$ cat src/rtl/fir_seq_pkg.sv
// Shared types and constants for the FIR memory sequencer.
// Pure declarations: no latency, no backpressure.
package fir_seq_pkg;

  localparam int ADDR_W      = 8;
  localparam int RAM_DEPTH   = 1 << ADDR_W;
  localparam int LAT_DEFAULT = 6;

  typedef enum logic [1:0] {
    ST_IDLE,
    ST_RUN,
    ST_DRAIN,
    ST_DONE
  } state_e;

endpackage

$ cat src/rtl/valid_pipe.sv
// LAT-deep 1-bit shift register aligning read issue with the matching write.
// Latency LAT cycles din->tail; no backpressure, synchronous clear wins over din.
module valid_pipe
  import fir_seq_pkg::*;
#(
  parameter int LAT = LAT_DEFAULT
) (
  input  logic clk,
  input  logic rstn,
  input  logic clr,
  input  logic din,
  output logic tail
);

  logic [LAT-1:0] sr_q;
  logic [LAT-1:0] sr_d;

  always_comb begin
    sr_d = '0;
    if (!clr) begin
      sr_d[0] = din;
      for (int i = 1; i < LAT; i++) begin
        sr_d[i] = sr_q[i-1];
      end
    end
  end

  always_ff @(posedge clk or negedge rstn) begin
    if (!rstn) begin
      sr_q <= '0;
    end else begin
      sr_q <= sr_d;
    end
  end

  assign tail = sr_q[LAT-1];

endmodule

$ cat src/rtl/fir_mem_sequencer.sv
// Streams len+1 samples from the input RAM through the filter into the output RAM.
// Job takes len+LAT+2 cycles from start; no backpressure, start ignored while busy.
module fir_mem_sequencer #(
  parameter int ADDR_W   = 8,
  parameter int RD_LAT   = 1,
  parameter int FILT_LAT = 5
) (
  input  logic              clk,
  input  logic              rstn,
  input  logic              start,
  input  logic              abort,
  input  logic [ADDR_W-1:0] len,
  output logic              busy,
  output logic              done,
  output logic              in_nce,
  output logic              in_nwrt,
  output logic [ADDR_W-1:0] in_addr,
  output logic              out_nce,
  output logic              out_nwrt,
  output logic [ADDR_W-1:0] out_addr
);

  import fir_seq_pkg::*;

  localparam int LAT = RD_LAT + FILT_LAT;

  state_e              state_q, state_d;
  logic [ADDR_W-1:0]   len_q, len_d;
  logic [ADDR_W-1:0]   rd_cnt_q, rd_cnt_d;
  logic [ADDR_W-1:0]   wr_cnt_q, wr_cnt_d;
  logic [ADDR_W-1:0]   out_addr_q, out_addr_d;
  logic                in_nce_q, in_nce_d;
  logic                out_nce_q, out_nce_d;
  logic                out_nwrt_q, out_nwrt_d;
  logic                busy_q, busy_d;
  logic                done_q, done_d;
  logic                rd_issue;
  logic                pipe_clr;
  logic                vld_tail;
  logic                last_rd;
  logic                last_wr;

  valid_pipe #(
    .LAT (LAT)
  ) u_valid_pipe (
    .clk  (clk),
    .rstn (rstn),
    .clr  (pipe_clr),
    .din  (rd_issue),
    .tail (vld_tail)
  );

  assign last_rd = (rd_cnt_q == len_q);
  // The final write is already on the bus when this is seen, so DONE follows it.
  assign last_wr = !out_nce_q && (out_addr_q == len_q);

  always_comb begin
    state_d    = state_q;
    len_d      = len_q;
    rd_cnt_d   = rd_cnt_q;
    wr_cnt_d   = wr_cnt_q;
    out_addr_d = out_addr_q;
    in_nce_d   = 1'b1;
    out_nce_d  = 1'b1;
    out_nwrt_d = 1'b1;
    busy_d     = busy_q;
    done_d     = 1'b0;
    rd_issue   = 1'b0;
    pipe_clr   = 1'b0;

    case (state_q)
      ST_IDLE: begin
        if (start) begin
          state_d  = ST_RUN;
          len_d    = len;
          rd_cnt_d = '0;
          in_nce_d = 1'b0;
          rd_issue = 1'b1;
          busy_d   = 1'b1;
        end
      end

      ST_RUN, ST_DRAIN: begin
        if (abort) begin
          state_d  = ST_IDLE;
          busy_d   = 1'b0;
          pipe_clr = 1'b1;
          rd_cnt_d = '0;
          wr_cnt_d = '0;
        end else begin
          if (state_q == ST_RUN) begin
            if (last_rd) begin
              state_d = ST_DRAIN;
            end else begin
              rd_cnt_d = rd_cnt_q + 1'b1;
              in_nce_d = 1'b0;
              rd_issue = 1'b1;
            end
          end

          if (vld_tail) begin
            out_nce_d  = 1'b0;
            out_nwrt_d = 1'b0;
            out_addr_d = wr_cnt_q;
            if (wr_cnt_q != len_q) begin
              wr_cnt_d = wr_cnt_q + 1'b1;
            end
          end

          if (state_q == ST_DRAIN && last_wr) begin
            state_d  = ST_DONE;
            done_d   = 1'b1;
            busy_d   = 1'b0;
            rd_cnt_d = '0;
            wr_cnt_d = '0;
          end
        end
      end

      ST_DONE: begin
        state_d = ST_IDLE;
      end

      default: begin
        state_d = ST_IDLE;
      end
    endcase
  end

  always_ff @(posedge clk or negedge rstn) begin
    if (!rstn) begin
      state_q    <= ST_IDLE;
      len_q      <= '0;
      rd_cnt_q   <= '0;
      wr_cnt_q   <= '0;
      out_addr_q <= '0;
      in_nce_q   <= 1'b1;
      out_nce_q  <= 1'b1;
      out_nwrt_q <= 1'b1;
      busy_q     <= 1'b0;
      done_q     <= 1'b0;
    end else begin
      state_q    <= state_d;
      len_q      <= len_d;
      rd_cnt_q   <= rd_cnt_d;
      wr_cnt_q   <= wr_cnt_d;
      out_addr_q <= out_addr_d;
      in_nce_q   <= in_nce_d;
      out_nce_q  <= out_nce_d;
      out_nwrt_q <= out_nwrt_d;
      busy_q     <= busy_d;
      done_q     <= done_d;
    end
  end

  assign busy     = busy_q;
  assign done     = done_q;
  assign in_nce   = in_nce_q;
  assign in_nwrt  = 1'b1;
  assign in_addr  = rd_cnt_q;
  assign out_nce  = out_nce_q;
  assign out_nwrt = out_nwrt_q;
  assign out_addr = out_addr_q;

endmodule
$ cat config.mk
export PLATFORM = asap7
export DESIGN_NAME = fir_mem_sequencer
export DESIGN_NICKNAME = d
export VERILOG_FILES = /design/src/rtl/fir_seq_pkg.sv /design/src/rtl/valid_pipe.sv /design/src/rtl/fir_mem_sequencer.sv
export SDC_FILE = /design/constraint.sdc
export NUM_CORES = 1
export LEC_CHECK = 0
export BUFFER_PORTS_ARGS = -buffer_cell BUFx2_ASAP7_75t_R
export CORE_ASPECT_RATIO = 2
export CORE_MARGIN = 2.5
export CORE_UTILIZATION = 30
export CORNER = BC
export DETAILED_ROUTE_END_ITERATION = 6
export PLACE_DENSITY = 0.57
export SLEW_MARGIN = 20
export SYNTH_ARGS = -nofsm -noshare
export SYNTH_HDL_FRONTEND = slang
export SYNTH_HIERARCHICAL = 1
export SYNTH_MINIMUM_KEEP_SIZE = 0
export SYNTH_SLANG_ARGS = --single-unit
$ cat constraint.sdc
# times in ps, capacitances in fF
create_clock -name clk -period 350 [get_ports clk]
set_input_delay 17.5 -clock clk [delete_from_list [all_inputs] [get_ports clk]]
set_output_delay 17.5 -clock clk [all_outputs]
set_load 10 [all_outputs]
Word-level counts from Yosys, hierarchy flattened
Cells that the tools add are included.
- output and inout port bits: 22
- input port bits: 12
- flip-flop bits (word level): 44
- eq/ne operators: 11
- multiplexer cells: 39
- reductions and logical operators: 14
- bitwise operators: 1
- add/subtract/negate cells: 2
- operators by type and width (cell ; number):
    $mux W8 ; 9
    $mux W1 ; 19
    $add A8 B1 Y8 const B ; 2
    $eq A8 B8 Y1 ; 2
    $pmux W8 S2 ; 1
    $ne A4 B4 Y1 const B ; 3
    $reduce_and A3 Y1 ; 4
    $mux W2 ; 5
    $ne A8 B8 Y1 ; 1
    $mux W6 ; 1
    $pmux W1 S2 ; 3
    $pmux W2 S3 ; 1
    $reduce_bool A3 Y1 ; 2
    $eq A2 B2 Y1 const B ; 2
    $reduce_and A4 Y1 ; 1
    $ne A3 B3 Y1 const B ; 1
    $eq A2 B1 Y1 const B ; 1
    $logic_and A1 B1 Y1 ; 2
    $logic_not A2 Y1 ; 1
    $ne A2 B2 Y1 const B ; 1
    $reduce_and A2 Y1 ; 1
    $reduce_bool A2 Y1 ; 1
    $reduce_or A2 Y1 ; 1
    $logic_not A1 Y1 ; 1
    $not A1 Y1 ; 1

Depth between registers and ports, before layout
Gate-level depths: netlist (run 1).
- word-level depth: 6
- mapped depth: 8

Cells and area by module
Netlist (run 1), hierarchy kept.
- modules (own cells, without submodules) (module ; area each (µm²) ; cells each ; instances):
    fir_mem_sequencer ; 32.674 ; 223 ; 1
    valid_pipe ; 3.164 ; 16 ; 1

Worst setup path before layout (run 1)
OpenSTA, ideal clock, no wires.
- kind: register -> register
- start: register len_q[7]
- end: register wr_cnt_q[6]
- path buffers: 2
- stages on the path, launching flop included: 9
- arrival time: 214.8 ps
- slack: 120.4 ps
- period minus slack after synthesis: 229.6 ps
- library setup time: 14.8 ps
- path through: DFFASRHQNx1 -> XNOR2x1 -> AND5x2 -> AND3x1 -> BUFx6f -> AOI211x1 -> BUFx6f -> OAI21x1 -> AND3x2
- longest elaborated chain between the ends: 5
- elaborated cells between the ends (all ways): 9
- those cells by class: eq/ne (2); mux (2); reduce/logical (5)
- ends and longest elaborated chain (item ; RTL line ; RTL):
    start, declared ; fir_mem_sequencer.sv:28 ; logic [ADDR_W-1:0] len_q, len_d;
    start signal, assigned ; fir_mem_sequencer.sv:144 ; len_q <= len_d;
    $eq A8 B8 Y1 ; fir_mem_sequencer.sv:55 ; assign last_wr = !out_nce_q && (out_addr_q == len_q);
    $logic_and A1 B1 Y1 ; fir_mem_sequencer.sv:55 ;
    $logic_and A1 B1 Y1 ; fir_mem_sequencer.sv:110 ; if (state_q == ST_DRAIN && last_wr) begin
    $reduce_bool A3 Y1 (no source line) / $mux W8 (equally long branches) ; - ;
    $reduce_and A3 Y1 (no source line) / $mux W8 (equally long branches) ; - ;
    end signal, assigned ; fir_mem_sequencer.sv:146 ; wr_cnt_q <= wr_cnt_d;
    end, declared ; fir_mem_sequencer.sv:30 ; logic [ADDR_W-1:0] wr_cnt_q, wr_cnt_d;
Parallel ways exist; a longest one is shown, timed or not.
A chain may end at the register's enable or synchronous reset.

Final worst setup path (run 1)
- start: register state_q[1]
- end: register wr_cnt_q[7]
- longest elaborated chain between the ends: 4
- elaborated cells between the ends (all ways): 9
- those cells by class: eq/ne (2); mux (2); reduce/logical (5)
- ends and longest elaborated chain (item ; RTL line ; RTL):
    start, declared ; fir_mem_sequencer.sv:27 ; state_e state_q, state_d;
    start signal, assigned ; fir_mem_sequencer.sv:143 ; state_q <= state_d;
    $eq A2 B2 Y1 ; fir_mem_sequencer.sv:71, fir_mem_sequencer.sv:110 ;
    $logic_and A1 B1 Y1 ; fir_mem_sequencer.sv:110 ;
    $reduce_bool A3 Y1 (no source line) / $mux W8 (equally long branches) ; - ;
    $reduce_and A3 Y1 (no source line) / $mux W8 (equally long branches) ; - ;
Parallel ways exist; a longest one is shown, timed or not.

==> flow_summary.json, run 1 <==
{
  "status": "finished clean",
  "synthFlopType": "DFFASRHQNx1",
  "rsz0062_at_grt": "no",
  "ys_seq_area_share_pct": 46.54,
  "wl_m4_um": 45,
  "cp_max_fo": 14,
  "max_freq_mhz": 3647,
  "die_y_um": 20.46,
  "rr_endpoint": "wr_cnt_q[7]$_DFFE_PN0P_",
  "fin_nets": 343,
  "dp.cells": 417,
  "ios": 34,
  "gp_congestion": 0.5489,
  "instances_no_fill": 444,
  "cts.sinks": 44,
  "finalHoldViolations": 0,
  "ys_warn_count": 33,
  "die-area_sq_um": 260.4,
  "dp_hpwl_um": 666.1,
  "syn_avg_cell_area_sq_um": 0.1499,
  "chipWidth_um": 12.73,
  "core_sq_um": 115.9,
  "ys_seq_elements": 44,
  "cts_inserted_buffers": 5,
  "cts_tree": "done",
  "final_util_pct": 38.56,
  "drt_iter0_drc": 48,
  "fin_skew_ps": 2.503,
  "yosys-top-cells-area": "DFFASRHQNx1 47%, XOR2x2 7.6%, AO21x1 4.9%",
  "critPathRequiredTime_ps": 390,
  "startpoint_type": "flop",
  "grt_util_all_layers_pct": 3.946,
  "slew_violations": 0,
  "start_util_pct": 30.91,
  "r2r_cells": 6,
  "wirelength_um": 836,
  "syn_area_sq_um": 35.84,
  "ir_drop_mv": 3.615,
  "m3WireLength_um": 491,
  "grt_pass1_wl_um": 1291,
  "grt_max_degree": 45,
  "synthTopCellsByCount": "44 x DFFASRHQNx1, 30 x INVx1, 20 x AO21x1, 17 x XOR2x2, 16 x NOR2x1",
  "insertion_delay_ps": 43,
  "htree_levels": 2,
  "portBuffers": 32,
  "endpoint_kind": "flop",
  "r2r_slack_ps": 76,
  "worst_slew_pin_slew_ps": 175.3,
  "syn-instance-count": 239,
  "yosys.cell_types.count": 29,
  "max-slew-margin-rel_pct": 45.23,
  "antenna_cells": 0,
  "p_per_area_nw_per_um2": 16700,
  "finalSetupViolCount": 0,
  "leakagePower_nw": 21.07,
  "path_class": "reg2reg",
  "finalWorstSetupSlack_ps": 75.83,
  "post-cts-setup-buffer-count": 0,
  "cts_max_path_buffers": 2,
  "root_buffer": "BUFx4",
  "async_flop_share_pct": 100.0,
  "arrival_ps": 314,
  "multiInputGateArea_sq_um": 16.80,
  "yosysMostFrequentCell": "DFFASRHQNx1",
  "fillers": 593,
  "cap_violations": 0,
  "min_period_over_period_pct": 78.33,
  "reg2reg_from": "state_q[1]$_DFFE_PN0P_",
  "gr-total-overflow": 0,
  "clkTransAtPathRegs_ps": 20,
  "first_pass_iters": 3,
  "syn_to_final_growth_pct": 24.73,
  "rows": 56,
  "final_layout_size_suffix_gt1_share_pct": 33.73,
  "synth_area_leader_cell": "DFFASRHQNx1",
  "vias": 2467,
  "first_global_vias": 2395,
  "routedLengthm2_um": 246,
  "min_path_type": "in2async",
  "drc_errors": 0,
  "finalCriticalPeriod_ps": 274.2,
  "ant_nets": 0,
  "vias_per_cell": 5.556,
  "post-place-ws_ps": 83.92,
  "synth_top_area_share_pct": 46.54,
  "fin_setup_tns_ps": 0,
  "route.detailed.wl_per_inst_um": 1.883,
  "layout.area.seq_sq_um": 16.68
}
-- cell families (layout without fill, tap and decap cells) --
group,after synthesis,in the layout,synth area share (%)
compound gates,58,58,17.17
xor+xnor,25,25,11.43
buf+inv,40,90,6.347
flops,44,44,46.54
other cells,2,45,0.2441
simple gates,70,70,18.27
-- routing by layer --
layer | vias to the layer above | share of wire, % | GRT usage [%]
M7 | - | 0 | 0
M6 | 2 | 0 | 0
M5 | 2 | 6.2 | 2.020
M4 | 30 | 5.4 | 0.9560
M3 | 115 | 59 | 9.805
M2 | 1396 | 29 | 6.110
M1 | 922 | - | -
-- per-stage QoR --
stage / total power, W / hold slack [ps] / instance area [sq um]
after floorplan: 0.0005657 / -8.292 / 37.72
after global placement: 0.0006247 / 28.18 / 42.43
after detailed placement: 0.0006258 / 28.59 / 42.43
after CTS: 0.0007526 / 2.104 / 44.63
after global routing: 0.0007716 / 4.138 / 44.70
final: 0.0007465 / 1.424 / 44.70
-- cell type report --
cell class / count / share of cell area, %
multi-input combinational: 153 / 37.57
sequential: 44 / 37.31
timing repair buffer: 51 / 8.317
tap: 112 / 7.306
tie: 45 / 4.403
inverter: 31 / 3.098
clock buffer: 7 / 1.826
clock inverter: 1 / 0.1631
-- placed cells by master, fill, tap and decap left out --
cell type,synthesis,layout
BUFx2,5,52
TIEHIx1,2,45
DFFASRHQNx1,44,44
INVx1,30,30
AO21x1,20,20
XOR2x2,17,17
NOR2x1,16,16
AND3x1,12,12
OR3x1,11,11
OA21x2,10,10
OA211x2,9,9
AOI21x1,9,9
NAND2x1,8,8
OAI21x1,7,7
XNOR2x1,6,6
OR4x1,6,6
OR2x2,6,6
AND2x2,5,5
BUFx4,0,5
XNOR2x2,2,2
AND4x1,2,2
AOI211x1,2,2
INVx3,1,2
AND5x2,1,1
AND5x1,1,1
AND3x2,1,1
AO32x1,1,1
BUFx12,0,1
AND2x4,1,1
-- worst max-delay path, cell delays in order, from the launching register on --
cell,delay (ps)
DFFASRHQNx1,59
INVx1,26
AND5x1,32
AND3x1,40
AOI211x1,50
OR3x1,37
AO32x1,23
-- report_power, final --
group	internal [W]	leakage, nW	switching, W
sequential	0.000208	4.84	0.0000581
clock	0.0000588	0.701	0.0000648
combinational	0.000154	15.5	0.000202
total	0.000421	21.1	0.000325
-- registers in the layout (all words and copies together) (netlist names) --
signal	cells
in_addr	8
len_q	8
out_addr	8
wr_cnt_q	8
u_valid_pipe/sr_q	6
state_q	2
busy	1
done	1
in_nce	1
out_nwrt	1
-- worst max path at each step --
stage / start / endpoint / cells after the start / slack (ps)
3_5_place_dp: state_q[1]$_DFFE_PN0P_ / wr_cnt_q[7]$_DFFE_PN0P_ / 6 / 84
2_1_floorplan: len_q[7]$_DFFE_PN0P_ / wr_cnt_q[6]$_DFFE_PN0P_ / 8 / 120
6_report: state_q[1]$_DFFE_PN0P_ / wr_cnt_q[7]$_DFFE_PN0P_ / 6 / 76
4_1_cts: state_q[1]$_DFFE_PN0P_ / wr_cnt_q[7]$_DFFE_PN0P_ / 6 / 81
5_1_grt: state_q[1]$_DFFE_PN0P_ / wr_cnt_q[7]$_DFFE_PN0P_ / 6 / 71
3_3_place_gp: state_q[1]$_DFFE_PN0P_ / wr_cnt_q[7]$_DFFE_PN0P_ / 6 / 88
-- what timing repair did --
item                                   CTS  global route
resized for setup                        0             0
hold buffers                            18             1
setup endpoints to repair                0             0
endpoints found under the hold margin    9             3
Note: power is estimated with default switching activity, not from simulation.
==> run 2: changes to the inputs <==
clock period = 272 ps   (was 350 ps; I/O delays follow)
==> run 2 against run 1 <==
Against the previous run:
- utilization increased by 0.64 points
- clock power is 23% higher
- largest power group unchanged
- clock skew increased by 0.65 ps
- power grew 28%
- fmax up 18%
- critical path depth increased by 1
- critical endpoint is now in_addr[6]$_DFFE_PN0P_
- first-iteration DRC count grew 52%
==> flow_summary.json, run 2 (synthesized netlist as in run 1, its figures left out) <==
{
  "fin_setup_tns_ps": 0,
  "ant_nets": 0,
  "htree_levels": 2,
  "fin_nets": 353,
  "layout_commonest_cell": "BUFx2",
  "min_path_type": "in2reg",
  "slew_violations": 0,
  "syn_to_final_growth_pct": 26.81,
  "cts_inserted_buffers": 5,
  "fin_skew_ps": 3.149,
  "first_pass_iters": 3,
  "status": "finished clean",
  "critical_path.slowest_cell": "DFFASRHQNx1",
  "final_layout_size_suffix_gt1_share_pct": 35.67,
  "start_util_pct": 30.91,
  "chipWidth_um": 12.73,
  "antenna_cells": 0,
  "finalSetupViolCount": 0,
  "gp_congestion": 0.5653,
  "cap_violations": 0,
  "p_per_area_nw_per_um2": 21050,
  "max-slew-margin-rel_pct": 74.27,
  "cts.sinks": 44,
  "ios": 34,
  "mostFrequentLayoutCells": "58 x BUFx2, 45 x TIEHIx1, 44 x DFFASRHQNx1, 30 x INVx1, 20 x AO21x1",
  "drc_errors": 0,
  "startpoint_type": "flop",
  "rows": 56,
  "max_stage_delay_ps": 62,
  "worst_path_dominant_cell_family": "simple AND/OR/NAND/NOR gates",
  "finalCriticalPeriod_ps": 232.5,
  "endpoint_kind": "flop",
  "vias_per_cell": 5.489,
  "insertion_delay_ps": 44,
  "worst_slew_pin_slew_ps": 82.35,
  "grt_max_degree": 25,
  "drt_iter0_drc": 73,
  "max_freq_mhz": 4300,
  "route.detailed.wl_per_inst_um": 1.815,
  "arrival_ps": 265,
  "p_total_w": 0.0009568,
  "path_class": "reg2reg",
  "cp_max_fo": 8,
  "grt_util_all_layers_pct": 3.911,
  "whs_path_depth": 4,
  "r2r_cells": 7,
  "rsz0062_at_grt": "no",
  "crit_buf_inv": 1,
  "first_global_vias": 2467,
  "crit_chain": "XNOR2x1, AND5x2, AND3x1, BUFx3, NOR2x1, OR4x1, AOI21x1",
  "finalHoldViolations": 0,
  "dp_hpwl_um": 650.1,
  "fillers": 618,
  "gr-total-overflow": 0,
  "vias": 2492,
  "die_y_um": 20.46,
  "root_buffer": "BUFx4",
  "portBuffers": 32,
  "cts_tree": "done",
  "cp_num_cells": 7,
  "clkTransAtPathRegs_ps": 20,
  "critPathRequiredTime_ps": 305,
  "ir_drop_mv": 3.790,
  "die-area_sq_um": 260.4,
  "min_period_over_period_pct": 85.50,
  "leakagePower_nw": 21.62,
  "grt_pass1_wl_um": 1271,
  "core_sq_um": 115.9,
  "wirelength_um": 824,
  "cts_max_path_buffers": 2
}
## run 2: cell count changes in the layout (fill, tap and decap cells not counted), sizes merged
cell  previous run  this run
BUF             58        68
## run 2: where the power goes
part	switching, W	internal, W	total (W)
logic	0.000258	0.000202	0.000461
registers	0.0000768	0.000268	0.000344
clock network	0.0000838	0.0000677	0.000152
total	0.000419	0.000538	0.000957
## run 2: area by class of cell
| type | instances | area (sq um) | share of cell area [%] |
|---|---|---|---|
| multi-input cells | 153 | 16.80 | 36.96 |
| tie cells | 45 | 1.968 | 4.331 |
| clock buffers | 7 | 0.7582 | 1.668 |
| repair buffers | 61 | 4.505 | 9.913 |
| well taps | 112 | 3.266 | 7.186 |
| inverters | 31 | 1.385 | 3.048 |
| flip-flops and latches | 44 | 16.68 | 36.70 |
| clock inverters | 1 | 0.08748 | 0.1925 |
## run 2: final timing paths
check | endpoint | slack (ps) | startpoint
max | in_addr[6]$_DFFE_PN0P_ | 39 | len_q[4]$_DFFE_PN0P_
min | len_q[4]$_DFFE_PN0P_ | 4 | len[4]
max reg2reg | in_addr[6]$_DFFE_PN0P_ | 39 | len_q[4]$_DFFE_PN0P_
min reg2reg | u_valid_pipe/sr_q[5]$_DFF_PN0_ | 33 | u_valid_pipe/sr_q[4]$_DFF_PN0_
max in group asynchronous | done$_DFF_PN0_ | 204 | rstn
min in group asynchronous | out_nwrt$_DFF_PN1_ | 10 | rstn
## run 2: metal layers
| metal | wire [um] | up-vias | GRT usage [%] | part of all wire [%] |
|---|---|---|---|---|
| M5 | 63 | 4 | 2.436 | 7.6 |
| M6 | 0 | 4 | 0 | 0 |
| M1 | - | 945 | - | - |
| M7 | 5 | - | 0 | 0.61 |
| M2 | 233 | 1390 | 5.911 | 28 |
| M3 | 478 | 110 | 9.565 | 58 |
| M4 | 43 | 39 | 0.8801 | 5.2 |
## run 2: through the flow
step | area [sq um] | std cells | worst slack, ps | util, % | hold WS, ps
3_3_place_gp | 42.78 | 421 | 43.90 | 36.90 | 24.40
3_5_place_dp | 42.78 | 421 | 43.10 | 36.90 | 24.64
4_1_cts | 45.45 | 454 | 41.51 | 39.20 | 3.713
6_report | 45.45 | 454 | 39.45 | 39.20 | 4.293
5_1_grt | 45.45 | 454 | 33.54 | 39.20 | 3.521
2_1_floorplan | 37.72 | 282 | 42.38 | - | -12.19
## run 2: what timing repair did
item	4_1_cts	5_1_grt
resized for setup	0	0
setup buffers	0	0
endpoints found under the hold margin	34	0
hold buffers	25	0
## run 2: worst reg2reg max path: stages, from the launching register on
cell and delay, ps:
DFFASRHQNx1 62, XNOR2x1 23, AND5x2 33, AND3x1 23, BUFx3 21, NOR2x1 18, OR4x1 33, AOI21x1 11
==> run 3: changes to the inputs <==
GPL_ROUTABILITY_DRIVEN = 0   (was unset)
PLACE_DENSITY = 0.56   (was 0.57)
SYNTH_HIERARCHICAL = unset   (was 1)
SYNTH_MINIMUM_KEEP_SIZE = unset   (was 0)
==> run 3 against run 2 <==
Against the previous run:
- critical path depth decreased by 2
- clock power rose by 5%
- sequential power is 23% higher
- largest power group unchanged
- sequential cell count did not move
- largest cell class unchanged
==> flow_summary.json, run 3 <==
{
  "status": "finished clean",
  "route.detailed.wl_per_inst_um": 2.025,
  "worst_slew_pin_slew_ps": 167.7,
  "post-cts-setup-buffer-count": 0,
  "first_global_vias": 2648,
  "cap_violations": 0,
  "root_buffer": "BUFx4",
  "p_per_area_nw_per_um2": 28510,
  "min_period_over_period_pct": 87.96,
  "cts_max_path_buffers": 2,
  "final_util_pct": 38.00,
  "slew_violations": 0,
  "die_y_um": 21.09,
  "portBuffers": 32,
  "drt_iter0_drc": 47,
  "fin_setup_tns_ps": 0,
  "clkTransAtPathRegs_ps": 21,
  "layout_commonest_cell": "BUFx2",
  "syn_to_final_growth_pct": 22.49,
  "max_stage_delay_ps": 64,
  "syn-instance-count": 268,
  "ant_nets": 0,
  "multiInputGateArea_sq_um": 19.14,
  "finalSetupViolCount": 0,
  "startpoint_type": "flop",
  "worst_path_dominant_cell_family": "compound AO/OA/AOI/OAI gates",
  "fillers": 657,
  "ir_drop_mv": 3.950,
  "synthTopCellsByCount": "44 x DFFASRHQNx1, 30 x INVx1, 22 x NOR2x1, 17 x NAND2x1",
  "fin_skew_ps": 2.824,
  "grt_util_all_layers_pct": 4.290,
  "crit_chain": "AO221x1, OR5x2, OA211x2, NOR3x1, AO211x2",
  "finalHoldViolations": 0,
  "cts_tree": "done",
  "final_layout_size_suffix_gt1_share_pct": 37.92,
  "ios": 34,
  "vias_per_cell": 6.000,
  "insertion_delay_ps": 44,
  "ys_warn_count": 1,
  "syn_avg_cell_area_sq_um": 0.1449,
  "arrival_ps": 270,
  "rows": 58,
  "synth_top_area_share_pct": 42.96,
  "critical_path.slowest_cell": "DFFASRHQNx1",
  "grt_max_degree": 45,
  "gr-total-overflow": 0,
  "yosys-top-cells-area": "DFFASRHQNx1 43%, XOR2x2 5.4%, NOR2x1 5.0%",
  "max-slew-margin-rel_pct": 47.59,
  "drc_errors": 0,
  "yosys.cell_types.count": 33,
  "vias": 2832,
  "critPathRequiredTime_ps": 303,
  "endpoint_kind": "flop",
  "synth_area_leader_cell": "DFFASRHQNx1",
  "crit_buf_inv": 0,
  "finalCriticalPeriod_ps": 239.3,
  "chipWidth_um": 13.04,
  "layout.area.seq_sq_um": 16.68,
  "start_util_pct": 31.02,
  "ys_seq_elements": 44,
  "ys_seq_area_share_pct": 42.96,
  "antenna_cells": 0,
  "core_sq_um": 125.2,
  "dp_hpwl_um": 743.4,
  "max_freq_mhz": 4180,
  "wirelength_um": 956,
  "path_class": "reg2reg",
  "leakagePower_nw": 23.08,
  "fin_nets": 367,
  "rsz0062_at_grt": "no",
  "synthFlopType": "DFFASRHQNx1",
  "min_path_type": "in2reg",
  "async_flop_share_pct": 100.0,
  "grt_pass1_wl_um": 1449,
  "mostFrequentLayoutCells": "52 x BUFx2, 45 x TIEHIx1, 44 x DFFASRHQNx1, 30 x INVx1, 22 x NOR2x1",
  "die-area_sq_um": 275.1,
  "cts_inserted_buffers": 5,
  "yosysMostFrequentCell": "DFFASRHQNx1",
  "syn_area_sq_um": 38.83,
  "cts.sinks": 44,
  "htree_levels": 2,
  "first_pass_iters": 5,
  "cp_max_fo": 9
}
==> run 3: cell types whose count changed after synthesis, sizes merged, moves of 5 or more <==
cell / delta
OAI21: -5
AO21: -6
BUF: +10
OAI22: +6
AND3: -7
NAND2: +9
NOR2: +6
AOI21: -7
OA211: +6
==> run 3: cells by family after synthesis <==
kind of cell | share of synthesized area, %
buffers and inverters | 7.623
AO/OA/AOI/OAI | 19.56
XOR/XNOR | 9.914
other | 0.1127
AND/OR/NAND/NOR | 19.83
flip-flops | 42.96
==> run 3: metrics by stage <==
stage	setup slack [ps]	cell area, sq um	cells	power (W)	hold WS, ps
2_1_floorplan	31.43	40.75	312	0.001099	-12.19
3_3_place_gp	41.59	45.29	445	0.001196	28.60
3_5_place_dp	36.88	45.29	445	0.001199	28.67
4_1_cts	35.51	47.56	472	0.001363	3.179
5_1_grt	28.01	47.56	472	0.001399	2.810
6_report	32.74	47.56	472	0.001356	4.163
==> run 3: worst paths after layout <==
kind                                                 from  slack (ps)  cells past startpoint                        endpoint
min                                                len[6]           4                      4            len_q[6]$_DFFE_PN0P_
min in group asynchronous                            rstn           5                      2                  done$_DFF_PN0_
max reg2reg                          len_q[3]$_DFFE_PN0P_          33                      5          in_addr[3]$_DFFE_PN0P_
max in group asynchronous                            rstn         212                      2              out_nwrt$_DFF_PN1_
min reg2reg                u_valid_pipe.sr_q[0]$_DFF_PN0_          36                      1  u_valid_pipe.sr_q[1]$_DFF_PN0_
max                                  len_q[3]$_DFFE_PN0P_          33                      5          in_addr[3]$_DFFE_PN0P_
==> run 3: worst register-to-register path: cells and delay by family, from the launching register on <==
| family | cells | stage delay, ps |
|---|---|---|
| compound gates | 3 | 99 |
| flops | 1 | 64 |
| simple gates | 2 | 64 |
==> run 3: layout make-up <==
type / count / area share [%]
well taps: 116 / 7.112
multi-input cells: 172 / 40.25
repair buffers: 55 / 8.553
inverters: 32 / 3.004
tie cells: 45 / 4.139
clock buffers: 7 / 1.717
flip-flops and latches: 44 / 35.07
clock inverters: 1 / 0.1533
==> run 3: power breakdown <==
part	leakage [nW]	switching, W	internal (W)
clock network	0.701	0.0000836	0.0000756
logic	17.5	0.000411	0.000363
registers	4.83	0.0000991	0.000324
==> run 3: layer usage <==
layer / part of all wire, % / vias to the layer above / GRT usage [%] / wire, um
M7: 0 / - / 0 / 0
M3: 58 / 149 / 10.38 / 552
M1: - / 1036 / - / -
M5: 6.2 / 0 / 2.029 / 59
M2: 29 / 1608 / 7.077 / 279
M6: 0 / 0 / 0 / 0
M4: 6.7 / 39 / 1.045 / 64
==> run 3: what timing repair did <==
action,in CTS,in global routing
hold buffers,19,0
hold endpoints to repair,23,0
resized for setup,0,0
